$ cat config.mk
export PLATFORM = ihp-sg13g2
export DESIGN_NAME = tt_um_6bitsub
export DESIGN_NICKNAME = d
export VERILOG_FILES = /design/src/rtl/sub6_pkg.sv /design/src/rtl/tt_sub6_bitcell.sv /design/src/rtl/tt_um_6bitsub.sv
export SDC_FILE = /design/constraint.sdc
export NUM_CORES = 1
export LEC_CHECK = 0
export BUFFER_PORTS_ARGS = -buffer_cell sg13g2_buf_2
export CORE_MARGIN = 20
export CORE_UTILIZATION = 53
export CTS_CLUSTER_DIAMETER = 80
export DETAILED_ROUTE_END_ITERATION = 6
export GPL_ROUTABILITY_DRIVEN = 0
export PLACE_DENSITY = 0.89
export SETUP_SLACK_MARGIN = 0.2
export SYNTH_ARGS = -nofsm -noshare
export SYNTH_HDL_FRONTEND = slang
export SYNTH_SLANG_ARGS = --single-unit
$ cat constraint.sdc
create_clock -name clk -period 1.1 [get_ports clk]
set_input_delay 0.165 -clock clk [delete_from_list [all_inputs] [get_ports clk]]
set_output_delay 0.165 -clock clk [all_outputs]
set_load 0.05 [all_outputs]
$ cat src/rtl/sub6_pkg.sv
// rtl/sub6_pkg.sv - shared types and constants for the bit-serial 6-bit subtractor
package sub6_pkg;

    typedef enum logic [1:0] {
        IDLE  = 2'd0,
        SHIFT = 2'd1,
        DONE  = 2'd2
    } state_t;

    localparam int W     = 7;
    localparam int LAT   = 8;
    localparam int CNT_W = 3;

endpackage

$ cat src/rtl/tt_sub6_bitcell.sv
// rtl/tt_sub6_bitcell.sv - 1-bit full subtractor: diff = a - b - borrow_in
module tt_sub6_bitcell (
    input  logic a,
    input  logic b,
    input  logic borrow_in,
    output logic diff,
    output logic borrow_out
);

    assign diff       = a ^ b ^ borrow_in;
    assign borrow_out = (~a & b) | (~(a ^ b) & borrow_in);

endmodule

$ cat src/rtl/tt_um_6bitsub.sv
// rtl/tt_um_6bitsub.sv - bit-serial S - B - C subtractor; SUB6_STICKY_ERR_EN makes invalid sticky
module tt_um_6bitsub
    import sub6_pkg::*;
(
    input  logic       clk,
    input  logic       rst_n,
    input  logic       ena,
    input  logic [7:0] ui_in,
    input  logic [7:0] uio_in,
    output logic [7:0] uo_out,
    output logic [7:0] uio_out,
    output logic [7:0] uio_oe
);

    state_t           state;
    state_t           state_nxt;
    logic             start_q;
    logic             start_prev;
    logic [W-1:0]     s_sr;
    logic [W-1:0]     b_sr;
    logic             borrow;
    logic [CNT_W-1:0] cnt;
    logic [5:0]       d_q;
    logic             inv_q;
    logic             done_q;
    logic             start_rise;
    logic             last_bit;
    logic             cell_diff;
    logic             cell_bout;
    logic             unused_ok;

    assign start_rise = start_q & ~start_prev;
    assign last_bit   = (cnt == CNT_W'(W - 1));

    tt_sub6_bitcell u_cell (
        .a          (s_sr[0]),
        .b          (b_sr[0]),
        .borrow_in  (borrow),
        .diff       (cell_diff),
        .borrow_out (cell_bout)
    );

    always_comb begin
        state_nxt = state;
        case (state)
            IDLE, DONE: if (start_rise) state_nxt = SHIFT;
            SHIFT:      if (last_bit)   state_nxt = DONE;
            default:    state_nxt = IDLE;
        endcase
    end

    // Result bits shift into the top of s_sr, so after W steps it holds R.
    always_ff @(posedge clk) begin
        if (!rst_n) begin
            state      <= IDLE;
            start_q    <= 1'b0;
            start_prev <= 1'b0;
            s_sr       <= '0;
            b_sr       <= '0;
            borrow     <= 1'b0;
            cnt        <= '0;
            d_q        <= '0;
            inv_q      <= 1'b0;
            done_q     <= 1'b0;
        end else begin
            state      <= state_nxt;
            start_q    <= ui_in[7];
            start_prev <= start_q;
            if (state != SHIFT && start_rise) begin
                s_sr   <= ui_in[6:0];
                b_sr   <= {1'b0, uio_in[5:0]};
                borrow <= uio_in[6];
                cnt    <= '0;
                done_q <= 1'b0;
`ifdef SUB6_STICKY_ERR_EN
                inv_q  <= inv_q;
`else
                inv_q  <= 1'b0;
`endif
            end else if (state == SHIFT) begin
                s_sr   <= {cell_diff, s_sr[W-1:1]};
                b_sr   <= b_sr >> 1;
                borrow <= cell_bout;
                cnt    <= cnt + 1'b1;
                if (last_bit) begin
                    d_q    <= s_sr[W-1:1];
                    done_q <= 1'b1;
`ifdef SUB6_STICKY_ERR_EN
                    inv_q  <= inv_q | cell_bout | cell_diff;
`else
                    inv_q  <= cell_bout | cell_diff;
`endif
                end
            end
        end
    end

    assign uo_out    = {done_q, inv_q, d_q};
    assign uio_out   = 8'h00;
    assign uio_oe    = 8'h00;
    assign unused_ok = &{1'b0, ena, uio_in[7]};

endmodule
# Word-level counts from Yosys, hierarchy flattened
# Index checks and enable logic that the tools add are counted.
[word_totals]
ff_bits = 29
in_bits = 19
out_inout_bits = 24
elab_cells = 46
[classes]
add_sub_neg = 1
n_eq_ne = 6
muxes = 9
n_bitwise = 12
reduce_logical = 8
[op_table]
columns = ["operator", "n"]
rows = [
  ["7-bit two-way mux", 2],
  ["6-bit two-way mux", 2],
  ["1-bit inverter", 5],
  ["2-bit two-way mux", 2],
  ["2-bit inequality test (second input constant)", 2],
  ["2-bit case mux with 2 select lines", 1],
  ["2-bit AND reduction", 2],
  ["2-bit OR reduction", 2],
  ["3-bit by 1-bit adder with 3-bit output (second input constant)", 1],
  ["1-bit bitwise AND", 3],
  ["3-bit == test (second input constant)", 1],
  ["3-bit AND reduction", 1],
  ["2-bit by 1-bit == test with 1-bit output (second input constant)", 1],
  ["2-bit == test (second input constant)", 1],
  ["2-bit logical NOT", 1],
  ["1-bit two-way mux", 2],
  ["2-bit by 1-bit inequality test with 1-bit output (second input constant)", 1],
  ["1-bit bitwise OR", 2],
  ["2-bit nonzero test", 1],
  ["1-bit XOR", 2],
  ["1-bit logical AND", 1],
]

# Logic depth before layout (Yosys ltp)
# Gate-level depths: netlist of the first run.
[logic_depth]
word_depth = 6
depth_mapped = 6
ltp_nobuf = 4

# By module
# A second synthesis of the first run with hierarchy kept.
[unflattened]
hier_cells = 185
hier_area_um2 = 3084.4
[modules_own_cells]
columns = ["module", "n_inst", "cells_per_inst", "area_per_inst_um2", "seq_area_each_um2"]
rows = [
  ["tt_um_6bitsub", 1, 180, 3031.8, 1420.7],
  ["tt_sub6_bitcell", 1, 5, 52.6, 0.0],
]

# Worst setup path before layout of the first run
# Ideal clock, no wire load.
[synth_path]
kind = "reg-to-reg"
start = "reg start_q"
end = "reg b_sr[0]"
setup_time_ps = 127
t_arrival_ps = 695
required_time_ps = 973
setup_slack_ps = 278
stages_incl_launch_ff = 7
path_buffers = 2
synth_period_minus_slack_ps = 822
path_cell_list = "dfrbpq_1 > nor2b_2 > buf_8 > buf_16 > mux2_1 > nor2_1 > nor3_2"
[synth_between]
elab_chain_cells = 3
elab_cells_between_ends = 4
classes_between = "mux: 1; bitwise: 1; reduce/logical: 2"
[synth_rtl]
columns = ["element", "line_no", "rtl"]
rows = [
  ["start: declaration", "tt_um_6bitsub.sv:17", "logic start_q;"],
  ["start signal: assignment", "tt_um_6bitsub.sv:67", "start_q <= ui_in[7];"],
  ["1-bit bitwise AND (*)", "tt_um_6bitsub.sv:32", "assign start_rise = start_q & ~start_prev;"],
  ["1-bit logical AND (*)", "tt_um_6bitsub.sv:69", "if (state != SHIFT && start_rise) begin"],
  ["6-bit two-way mux / 2-bit nonzero test (equally long branches)", "n/a", ""],
  ["end signal: assignment", "tt_um_6bitsub.sv:71", "b_sr <= {1'b0, uio_in[5:0]};"],
  ["end signal: assignment", "tt_um_6bitsub.sv:82", "b_sr <= b_sr >> 1;"],
  ["end: declaration", "tt_um_6bitsub.sv:20", "logic [W-1:0] b_sr;"],
]
# Every way passes the cells marked *; elsewhere a longest branch is shown, timed or not.
# A chain may end at the register's enable or synchronous reset.

# Worst setup path after layout of the first run
[layout_path]
start = "reg start_q"
end = "reg s_sr[6]"
[layout_between]
elab_chain_cells = 3
elab_cells_between_ends = 4
classes_between = "mux: 1; bitwise: 1; reduce/logical: 2"
[layout_rtl]
columns = ["element", "line_no", "rtl"]
rows = [
  ["1-bit bitwise AND (*)", "tt_um_6bitsub.sv:32", ""],
  ["1-bit logical AND (*)", "tt_um_6bitsub.sv:69", ""],
  ["7-bit two-way mux / 2-bit nonzero test (equally long branches)", "n/a", ""],
  ["end signal: assignment", "tt_um_6bitsub.sv:70", "s_sr <= ui_in[6:0];"],
  ["end signal: assignment", "tt_um_6bitsub.sv:81", "s_sr <= {cell_diff, s_sr[W-1:1]};"],
  ["end: declaration", "tt_um_6bitsub.sv:19", "logic [W-1:0] s_sr;"],
]
# Marked as above.

==> metrics, run 1 <==
status=completed; Hold Path Stages=2; Critical Path RT=1.18 ns; ANT cells=0; Worst Clk Skew=0.00383 ns; Detail Route Metal3 WL=1950 µm; pre-CTS setup slack=0.106 ns; Pins Over Slew Limit=0; max-fanout violation count=0; Syn Inst Count=169; setup ws final=0.183 ns; Worst R2R Start=start_q$_SDFF_PN0_; Die Y=113 µm; CTS sink cnt=29; ys flop type=dfrbpq_1; fmax=1.09 GHz; period utilisation layout=83.4%; largest net degree at the start of global routing=9; Top Metal Used=Metal4; critical path class=flop to flop; Worst-Margin Slew=0.178 ns; fin nets=258; first-pass GRT wire length=8010 µm; most frequent cells in the layout=30 x buf_2, 29 x tiehi, 26 x nor2_1, 26 x dfrbpq_1, 16 x tielo; Cell Pwr Density=676 nW/µm²; Die W=113 µm; final design utilization=70.9%; std cell rows=18; net load switching power=444 µW; final setup fails=0; Starting Density=57.1%; all-layer global routing usage=6.08%; Worst Hold Class=input pin to flop; Metal4 WL=150 µm; Internal=1920 µW; CTS tree=done; top cell type's share of synthesized area=50.5%; GRT overflow=0; Num CTS Buffers=9; Lkg Pwr=0.109 µW; HP Start=ui_in[7]; hold endpoint=start_q$_SDFF_PN0_; Netlist cell types=28; FF-to-FF path depth=5; Synth Cell Area=2810 µm²; crit end category=flop; Max-cap violations=0; I/O Buffers=24; Total Routed Length=5250 µm; leading area contributor after synthesis=dfrbpq_1; Max VDD drop=0.00735 V; Clock Power Share=23.5%; CP arrival=1.00 ns; root buffer cell=buf_4; Starting DRT DRC Count=80; initial antenna violation count=0; clock latency on the worst-skew pair=0.21 ns; Synth-to-Final Area Change=24.2%; Worst Path Max Fanout=4; DR vias=1180; core outline area=4930 µm²; vias in the first global route=1216; Setup crit start kind=flop; synth top area cells=dfrbpq_1 50%, mux2_1 8.4%, nor2_1 8.3%; First-pass DRT Iterations=4; sequential power share=64.4%; Avg Cell Area, Syn=16.7 µm²; Clock Tree Buf Depth=2; most common cell after layout, fill and taps aside=buf_2; RSZ-0062 raised after global routing=yes; H-Tree Depth=3; # DRC=0; Sw Ratio=18.8%; boundary pin count=43; post-DR wirelength/cell=21.9 µm; layout cell share with drive strength beyond 1=25.8%; worst reg-to-reg setup slack=0.18 ns; final setup TNS=0 ns; Rel. slew slack=92.9%; post-synthesis sequential area ratio=50.5%; Clk pin slew, worst setup/hold paths=0.04 ns; synth warn=1; post-route ant nets=0; FF+latch count, synth=29; post-DR vias/cell=4.92; fin crit period=0.917 ns; Metal2 WL=3150 µm; Logic pwr share=12.1%; n_taps=0; DP HPWL=3900 µm; final hold vios=0; die area=12700 µm²; reg2reg end=s_sr[6]$_SDFFE_PN0P_
-- registers in the layout, summed over array words and instances, names as in the netlist --
name,cells
b_sr,6
borrow,1
cnt,3
d_q,6
done_q,1
inv_q,1
s_sr,7
start_prev,1
start_q,1
state,2
-- worst max-delay path by stage --
stage                            start              endpoint  slack [ns]
finish              start_q$_SDFF_PN0_  s_sr[6]$_SDFFE_PN0P_        0.18
global route        start_q$_SDFF_PN0_  s_sr[6]$_SDFFE_PN0P_        0.13
CTS                 start_q$_SDFF_PN0_  b_sr[0]$_SDFFE_PN0P_        0.19
detailed placement  start_q$_SDFF_PN0_  s_sr[2]$_SDFFE_PN0P_        0.11
global placement    start_q$_SDFF_PN0_  b_sr[1]$_SDFFE_PN0P_        0.14
floorplan           start_q$_SDFF_PN0_  b_sr[0]$_SDFFE_PN0P_        0.28
-- critical path: stages, from the launching register on --
cell and delay (ns):
dfrbpq_1 0.18, nor2b_2 0.18, buf_8 0.12, mux2_1 0.15, o21ai_1 0.10, a21oi_1 0.06
-- through the flow --
stage	cell area (µm²)	instances	power, µW	hold WS [ns]
after floorplan	3130	212	1750	0.252
after CTS	3390	238	2350	0.0984
final	3500	240	2360	0.109
after detailed placement	3200	223	1780	0.261
after global routing	3500	240	2450	0.0881
after global placement	3200	223	1780	0.256
-- cell type report --
cell class / count / area, µm²
Clock buffer: 9 / 131
Clock inverter: 3 / 16.3
Fill cell: 233 / 1440
Inverter: 3 / 16.3
Multi-Input combinational cell: 108 / 1130
Sequential cell: 29 / 1430
Tie cell: 45 / 327
Timing Repair Buffer: 43 / 448
-- power by group through the flow --
stage	logic (µW)	registers, µW	clock network (µW)
5_1_grt	310	1530	612
3_5_place_dp	247	1540	0
2_1_floorplan	223	1530	0
3_3_place_gp	242	1530	0
6_report	286	1520	556
4_1_cts	260	1520	570
-- layer usage --
metal   GRT usage [%]  vias to the layer above
Metal1              -                      662
Metal2           17.5                      493
Metal3           8.07                       25
Metal4              0                        0
Metal5              0                        -
-- what timing repair did --
item                                    in CTS  in global routing
hold endpoints to repair                     0                  0
pin swaps                                    1                  4
resized for setup                            5                 21
hold buffers                                 0                  0
setup buffers                                3                  2
gates cloned                                 0                  0
endpoints found under the setup margin      12                 21
-- kinds of logic (layout without fill, tap and decap cells) --
kind of cell / Yosys count / after routing / synth area share [%]
simple gates: 65 / 65 / 20.4
flops: 29 / 29 / 50.5
xor+xnor: 2 / 2 / 1.03
buf+inv: 30 / 58 / 9.99
other cells: 2 / 45 / 0.516
mux: 13 / 13 / 8.38
compound gates: 28 / 28 / 9.22
-- Yosys cell counts (2+ instances only) --
cell type,count
a21oi_1,14
and3_1,2
o21ai_1,12
mux2_1,13
and2_1,3
nand2_1,7
buf_2,4
inv_1,3
nor2_1,32
nand3b_1,3
nor3_1,8
dfrbpq_1,29
nor2b_2,2
nor3_2,3
nand2b_1,2
buf_1,20
Power figures use the tool's default switching activity.
==> run 2, diff against run 1 <==
clock period = 0.9 ns   (was 1.1 ns; I/O delays follow)
==> metrics, run 2 (same netlist as run 1, synthesis figures left out) <==
status=completed (unchanged); max FFs per register=7 (unchanged); # DRC=0 (unchanged); First-pass DRT Iterations=4 (unchanged); critical path class=flop to flop (unchanged); FF-to-FF path depth=6 (was 5); Worst R2R Start=start_q$_SDFF_PN0_ (unchanged); Rel. slew slack=93.0% (was 92.9%); Max VDD drop=0.00789 V (was 0.00735 V); Metal2 WL=3230 µm (was 3150 µm); n_taps=0 (unchanged); all-layer global routing usage=6.04% (was 6.08%); DR vias=1208 (was 1180); Starting Density=57.1% (unchanged); final instance area=3760 µm² (was 3500 µm²); fmax=1.17 GHz (was 1.09 GHz); final hold vios=0 (unchanged); final setup fails=0 (unchanged); Lkg Pwr=0.101 µW (was 0.109 µW); Die W=113 µm (unchanged); ANT cells=0 (unchanged); largest net degree at the start of global routing=9 (unchanged); period utilisation layout=95.1% (was 83.4%); initial antenna violation count=0 (unchanged); RSZ-0062 raised after global routing=yes (unchanged); Die Y=113 µm (unchanged); Pins Over Slew Limit=0 (unchanged); vias in the first global route=1266 (was 1216); layout cell share with drive strength beyond 1=32.7% (was 25.8%); Worst Path Max Fanout=4 (unchanged); Setup crit start kind=flop (unchanged); CP max-delay cell=dfrbpq_1 (unchanged); pre-CTS setup slack=0.0110 ns (was 0.106 ns); HP Start=ui_in[7] (unchanged); hold endpoint=start_q$_SDFF_PN0_ (unchanged); most common cell after layout, fill and taps aside=tiehi (was buf_2); max-fanout violation count=0 (unchanged); Worst-Margin Slew=0.174 ns (was 0.178 ns); worst-path cell chain=nor2b_2 -> buf_2 -> buf_8 -> nor2_1 -> o21ai_1 -> a21oi_1 (was nor2b_2 -> buf_8 -> mux2_1 -> o21ai_1 -> a21oi_1); Critical Path RT=1.00 ns (was 1.18 ns); GRT overflow=0 (unchanged); I/O Buffers=24 (unchanged); Hold Slack=0.0739 ns (was 0.109 ns); worst reg-to-reg setup slack=0.04 ns (was 0.18 ns); most frequent cells in the layout=29 x tiehi, 24 x nor2_1, 23 x dfrbpq_1 (was 30 x buf_2, 29 x tiehi, 26 x nor2_1, 26 x dfrbpq_1, 16 x tielo); H-Tree Depth=3 (unchanged); post-DR wirelength/cell=21.6 µm (was 21.9 µm); # hold bufs at CTS=0 (unchanged); CP Buf/Inv Count=2 (was 1); Metal4 WL=66 µm (was 150 µm); Hold Path Stages=2 (unchanged); Max-cap violations=0 (unchanged); std cell rows=18 (unchanged); core outline area=4930 µm² (unchanged); Clk pin slew, worst setup/hold paths=0.04 ns (about the same); fin crit period=0.856 ns (was 0.917 ns); Largest Register=s_sr (unchanged); root buffer cell=buf_4 (unchanged); CTS sink cnt=29 (unchanged); die area=12700 µm² (unchanged); Clock Tree Buf Depth=2 (unchanged); Largest regs=s_sr: 7 flops, b_sr: 6 flops, d_q: 6 flops (unchanged); boundary pin count=43 (unchanged); setup ws final=0.0440 ns (was 0.183 ns); DP HPWL=3840 µm (was 3900 µm); Total Routed Length=5350 µm (was 5250 µm); reg2reg end=cnt[2]$_SDFFE_PP0P_ (was s_sr[6]$_SDFFE_PN0P_); clock latency on the worst-skew pair=0.22 ns (was 0.21 ns); Post-DP Area=3240 µm² (was 3200 µm²); crit end category=flop (unchanged); Synth-to-Final Area Change=33.7% (was 24.2%); CTS tree=done (unchanged); Worst Clk Skew=0.00591 ns (was 0.00383 ns); CP arrival=0.95 ns (was 1.00 ns); post-DR vias/cell=4.87 (was 4.92); crit path from=start_q$_SDFF_PN0_ (unchanged); Num CTS Buffers=9 (unchanged); Cell Pwr Density=792 nW/µm² (was 676 nW/µm²); max incr delay on CP=0.18 ns (about the same); first-pass GRT wire length=8090 µm (was 8010 µm); family with the most delay on the worst path=simple AND/OR/NAND/NOR gates (was flip-flops); Starting DRT DRC Count=63 (was 80); Detail Route Metal3 WL=2050 µm (was 1950 µm); fin nets=262 (was 258); Worst Hold Class=input pin to flop (unchanged); post-route ant nets=0 (unchanged)
## run 2: cell count changes in the layout (fill, tap and decap cells not counted), moves of 3 or more
cell / previous run / this run
a21oi_1: 14 / 7
a21oi_2: 0 / 7
buf_1: 8 / 13
buf_2: 30 / 21
buf_4: 9 / 13
buf_8: 5 / 13
dfrbpq_1: 26 / 23
dfrbpq_2: 3 / 6
nand2_1: 7 / 2
nand2_2: 0 / 5
## run 2: worst reg2reg max path, stage by stage, from the launching register on
cell and delay (ns):
dfrbpq_1 0.18, nor2b_2 0.15, buf_2 0.11, buf_8 0.07
nor2_1 0.05, o21ai_1 0.11, a21oi_1 0.07
## run 2: per-layer routing
layer	GRT usage, %	vias up	share of wire (%)
Metal3	9.31	18	38
Metal4	0	0	1.2
Metal2	15.7	518	60
Metal1	-	672	-
Metal5	0	-	0
## run 2: final cells by class
| cell class | instances | area [µm²] |
|---|---|---|
| multi-input cells | 108 | 1190 |
| clock inverters | 3 | 16.3 |
| fillers | 209 | 1170 |
| inverters | 3 | 16.3 |
| clock buffers | 13 | 160 |
| repair buffers | 47 | 621 |
| tie cells | 45 | 327 |
| flip-flops and latches | 29 | 1430 |
## run 2: how the worst max path moves through the flow
stage | endpoint | cells past startpoint
after floorplan | b_sr[0]$_SDFFE_PN0P_ | 6
after global placement | inv_q$_SDFFE_PP0P_ | 4
after detailed placement | d_q[4]$_SDFFE_PN0P_ | 4
after CTS | s_sr[6]$_SDFFE_PN0P_ | 5
after global routing | s_sr[6]$_SDFFE_PN0P_ | 5
final | cnt[2]$_SDFFE_PP0P_ | 6
## run 2: metrics by stage
stage	utilization, %	total power (µW)	cells	setup TNS (ns)
finish	76.3	2980	248	0
global route	76.3	3090	248	-0.00197
CTS	73.1	2970	247	0
global placement	65.7	2180	224	0
detailed placement	65.7	2190	224	0
floorplan	-	2150	212	0
## run 2: repair_timing
item,in CTS,in global routing
endpoints found under the setup margin,32,35
setup buffers,7,1
resized for setup,27,25
pin swaps,1,10
## run 2: where the power goes
group	internal [µW]	switching [µW]
Clock	425	333
Sequential	1830	36.6
Combinational	153	204
==> run 3, diff against run 2 <==
clock period = 0.95 ns   (was 0.9 ns; I/O delays follow)
==> metrics, run 3 (same netlist as run 1, synthesis figures left out) <==
vias in the first global route=1237 (was 1266); final instance area=3540 µm² (was 3760 µm²); period utilisation layout=90.0% (was 95.1%); final setup fails=0 (unchanged); largest net degree at the start of global routing=9 (unchanged); post-route ant nets=0 (unchanged); # hold bufs at CTS=0 (unchanged); GRT overflow=0 (unchanged); Worst R2R Start=start_q$_SDFF_PN0_ (unchanged); final hold vios=0 (unchanged); Max-cap violations=0 (unchanged); Clk pin slew, worst setup/hold paths=0.04 ns (about the same); Post-DP Area=3230 µm² (was 3240 µm²); Die W=113 µm (unchanged); fmax=1.17 GHz (about the same); Hold Path Stages=2 (unchanged); worst reg-to-reg setup slack=0.1 ns (was 0.04 ns); Largest regs=s_sr: 7 flops, b_sr: 6 flops, d_q: 6 flops (unchanged); critical path class=flop to flop (unchanged); Logic pwr share=11.7% (was 12.0%); Clock Tree Buf Depth=2 (unchanged); DR vias=1156 (was 1208); ANT cells=0 (unchanged); Metal4 GRT Util=0% (unchanged); die area=12700 µm² (unchanged); Starting DRT DRC Count=67 (was 63); layout cell share with drive strength beyond 1=28.6% (was 32.7%); std cell rows=18 (unchanged); fin crit period=0.855 ns (was 0.856 ns); First-pass DRT Iterations=4 (unchanged); reg2reg end=b_sr[3]$_SDFFE_PN0P_ (was cnt[2]$_SDFFE_PP0P_); I/O Buffers=24 (unchanged); first-pass GRT wire length=8010 µm (was 8090 µm); Largest Register=s_sr (unchanged); Lkg Pwr=0.104 µW (was 0.101 µW); root buffer cell=buf_4 (unchanged); most frequent cells in the layout=30 x buf_2, 29 x tiehi, 28 x nor2_1 (was 29 x tiehi, 24 x nor2_1, 23 x dfrbpq_1); Worst Hold Class=input pin to flop (unchanged); clock latency on the worst-skew pair=0.22 ns (about the same); Cell Pwr Density=774 nW/µm² (was 792 nW/µm²); final setup TNS=0 ns (unchanged); RSZ-0062 raised after global routing=yes (unchanged); max FFs per register=7 (unchanged); final design utilization=71.7% (was 76.3%); Setup crit start kind=flop (unchanged); initial antenna violation count=0 (unchanged); fin nets=263 (was 262); Total Routed Length=5050 µm (was 5350 µm); core outline area=4930 µm² (unchanged); n_taps=0 (unchanged); HP Start=ui_in[7] (unchanged); Worst Path Max Fanout=8 (was 4); grt Metal3 use=8.76% (was 9.31%); sequential power share=64.4% (was 62.6%); FF-to-FF path depth=5 (was 6); CTS tree=done (unchanged); Sw Ratio=19.0% (was 19.3%); most common cell after layout, fill and taps aside=buf_2 (was tiehi); GR Util Metal2=16.8% (was 15.7%); Starting Density=57.1% (unchanged); CTS sink cnt=29 (unchanged); GR peak layer=Metal2 (unchanged); status=completed (unchanged); # DRC=0 (unchanged); post-DR wirelength/cell=20.6 µm (was 21.6 µm); Max VDD drop=0.00899 V (was 0.00789 V); Pins Over Slew Limit=0 (unchanged); all-layer global routing usage=6.12% (was 6.04%); Worst-Margin Slew=0.162 ns (was 0.174 ns); Internal=2220 µW (was 2400 µW); Die Y=113 µm (unchanged); crit end category=flop (unchanged); post-DR vias/cell=4.72 (was 4.87); Worst Clk Skew=0.00414 ns (was 0.00591 ns); Num CTS Buffers=9 (unchanged); DP HPWL=3770 µm (was 3840 µm); max-fanout violation count=0 (unchanged); hold endpoint=start_q$_SDFF_PN0_ (unchanged); Synth-to-Final Area Change=25.7% (was 33.7%); Rel. slew slack=93.5% (was 93.0%); Critical Path RT=1.05 ns (was 1.00 ns); CP arrival=0.95 ns (about the same); net load switching power=520 µW (was 574 µW); boundary pin count=43 (unchanged); H-Tree Depth=3 (unchanged); Clock Power Share=23.9% (was 25.4%)
[run 3: what timing repair did]
item / CTS / global route
pin swaps: 5 / 6
resized for setup: 20 / 4
endpoints found under the setup margin: 27 / 27
setup buffers: 8 / 1
[run 3: worst max path at each step]
stage,startpoint,to,depth (start not counted)
after floorplan,start_q$_SDFF_PN0_,b_sr[0]$_SDFFE_PN0P_,6
final,start_q$_SDFF_PN0_,b_sr[3]$_SDFFE_PN0P_,5
after global routing,start_q$_SDFF_PN0_,s_sr[5]$_SDFFE_PN0P_,5
after CTS,start_q$_SDFF_PN0_,s_sr[5]$_SDFFE_PN0P_,5
after global placement,start_q$_SDFF_PN0_,s_sr[6]$_SDFFE_PN0P_,5
after detailed placement,start_q$_SDFF_PN0_,b_sr[3]$_SDFFE_PN0P_,5
[run 3: worst max-delay path, stage by stage (launching register included)]
cell and delay (ns):
dfrbpq_1 0.18, nor2b_2 0.12, buf_4 0.14, mux2_1 0.17, nor2_1 0.08, nor3_1 0.05
[run 3: final cells by class]
| class | count | area [µm²] |
|---|---|---|
| sequential | 29 | 1430 |
| fill | 244 | 1400 |
| multi-input combinational | 108 | 1150 |
| timing repair buffer | 48 | 464 |
| tie | 45 | 327 |
| clock buffer | 9 | 131 |
| clock inverter | 3 | 16.3 |
| inverter | 3 | 16.3 |
[run 3: metal layers]
metal / routed length (µm) / up-vias / share of wire (%)
Metal5: 0 / - / 0
Metal4: 78 / 0 / 1.5
Metal2: 2980 / 473 / 59
Metal1: - / 671 / -
Metal3: 1990 / 12 / 39
[run 3: stage by stage]
step	cells	power, µW	hold slack, ns	worst slack [ns]
after detailed placement	224	2070	0.269	0.0843
after CTS	244	2750	0.0750	0.0994
after global placement	224	2060	0.260	0.0970
after floorplan	212	2030	0.229	0.143
after global routing	245	2850	0.0559	0.0393
final	245	2740	0.0854	0.0953
[run 3: power groups by stage]
stage / clock [µW] / combinational [µW] / sequential (µW)
floorplan: 0 / 262 / 1770
global placement: 0 / 284 / 1780
detailed placement: 0 / 290 / 1780
CTS: 673 / 311 / 1760
global route: 725 / 352 / 1770
finish: 653 / 320 / 1760
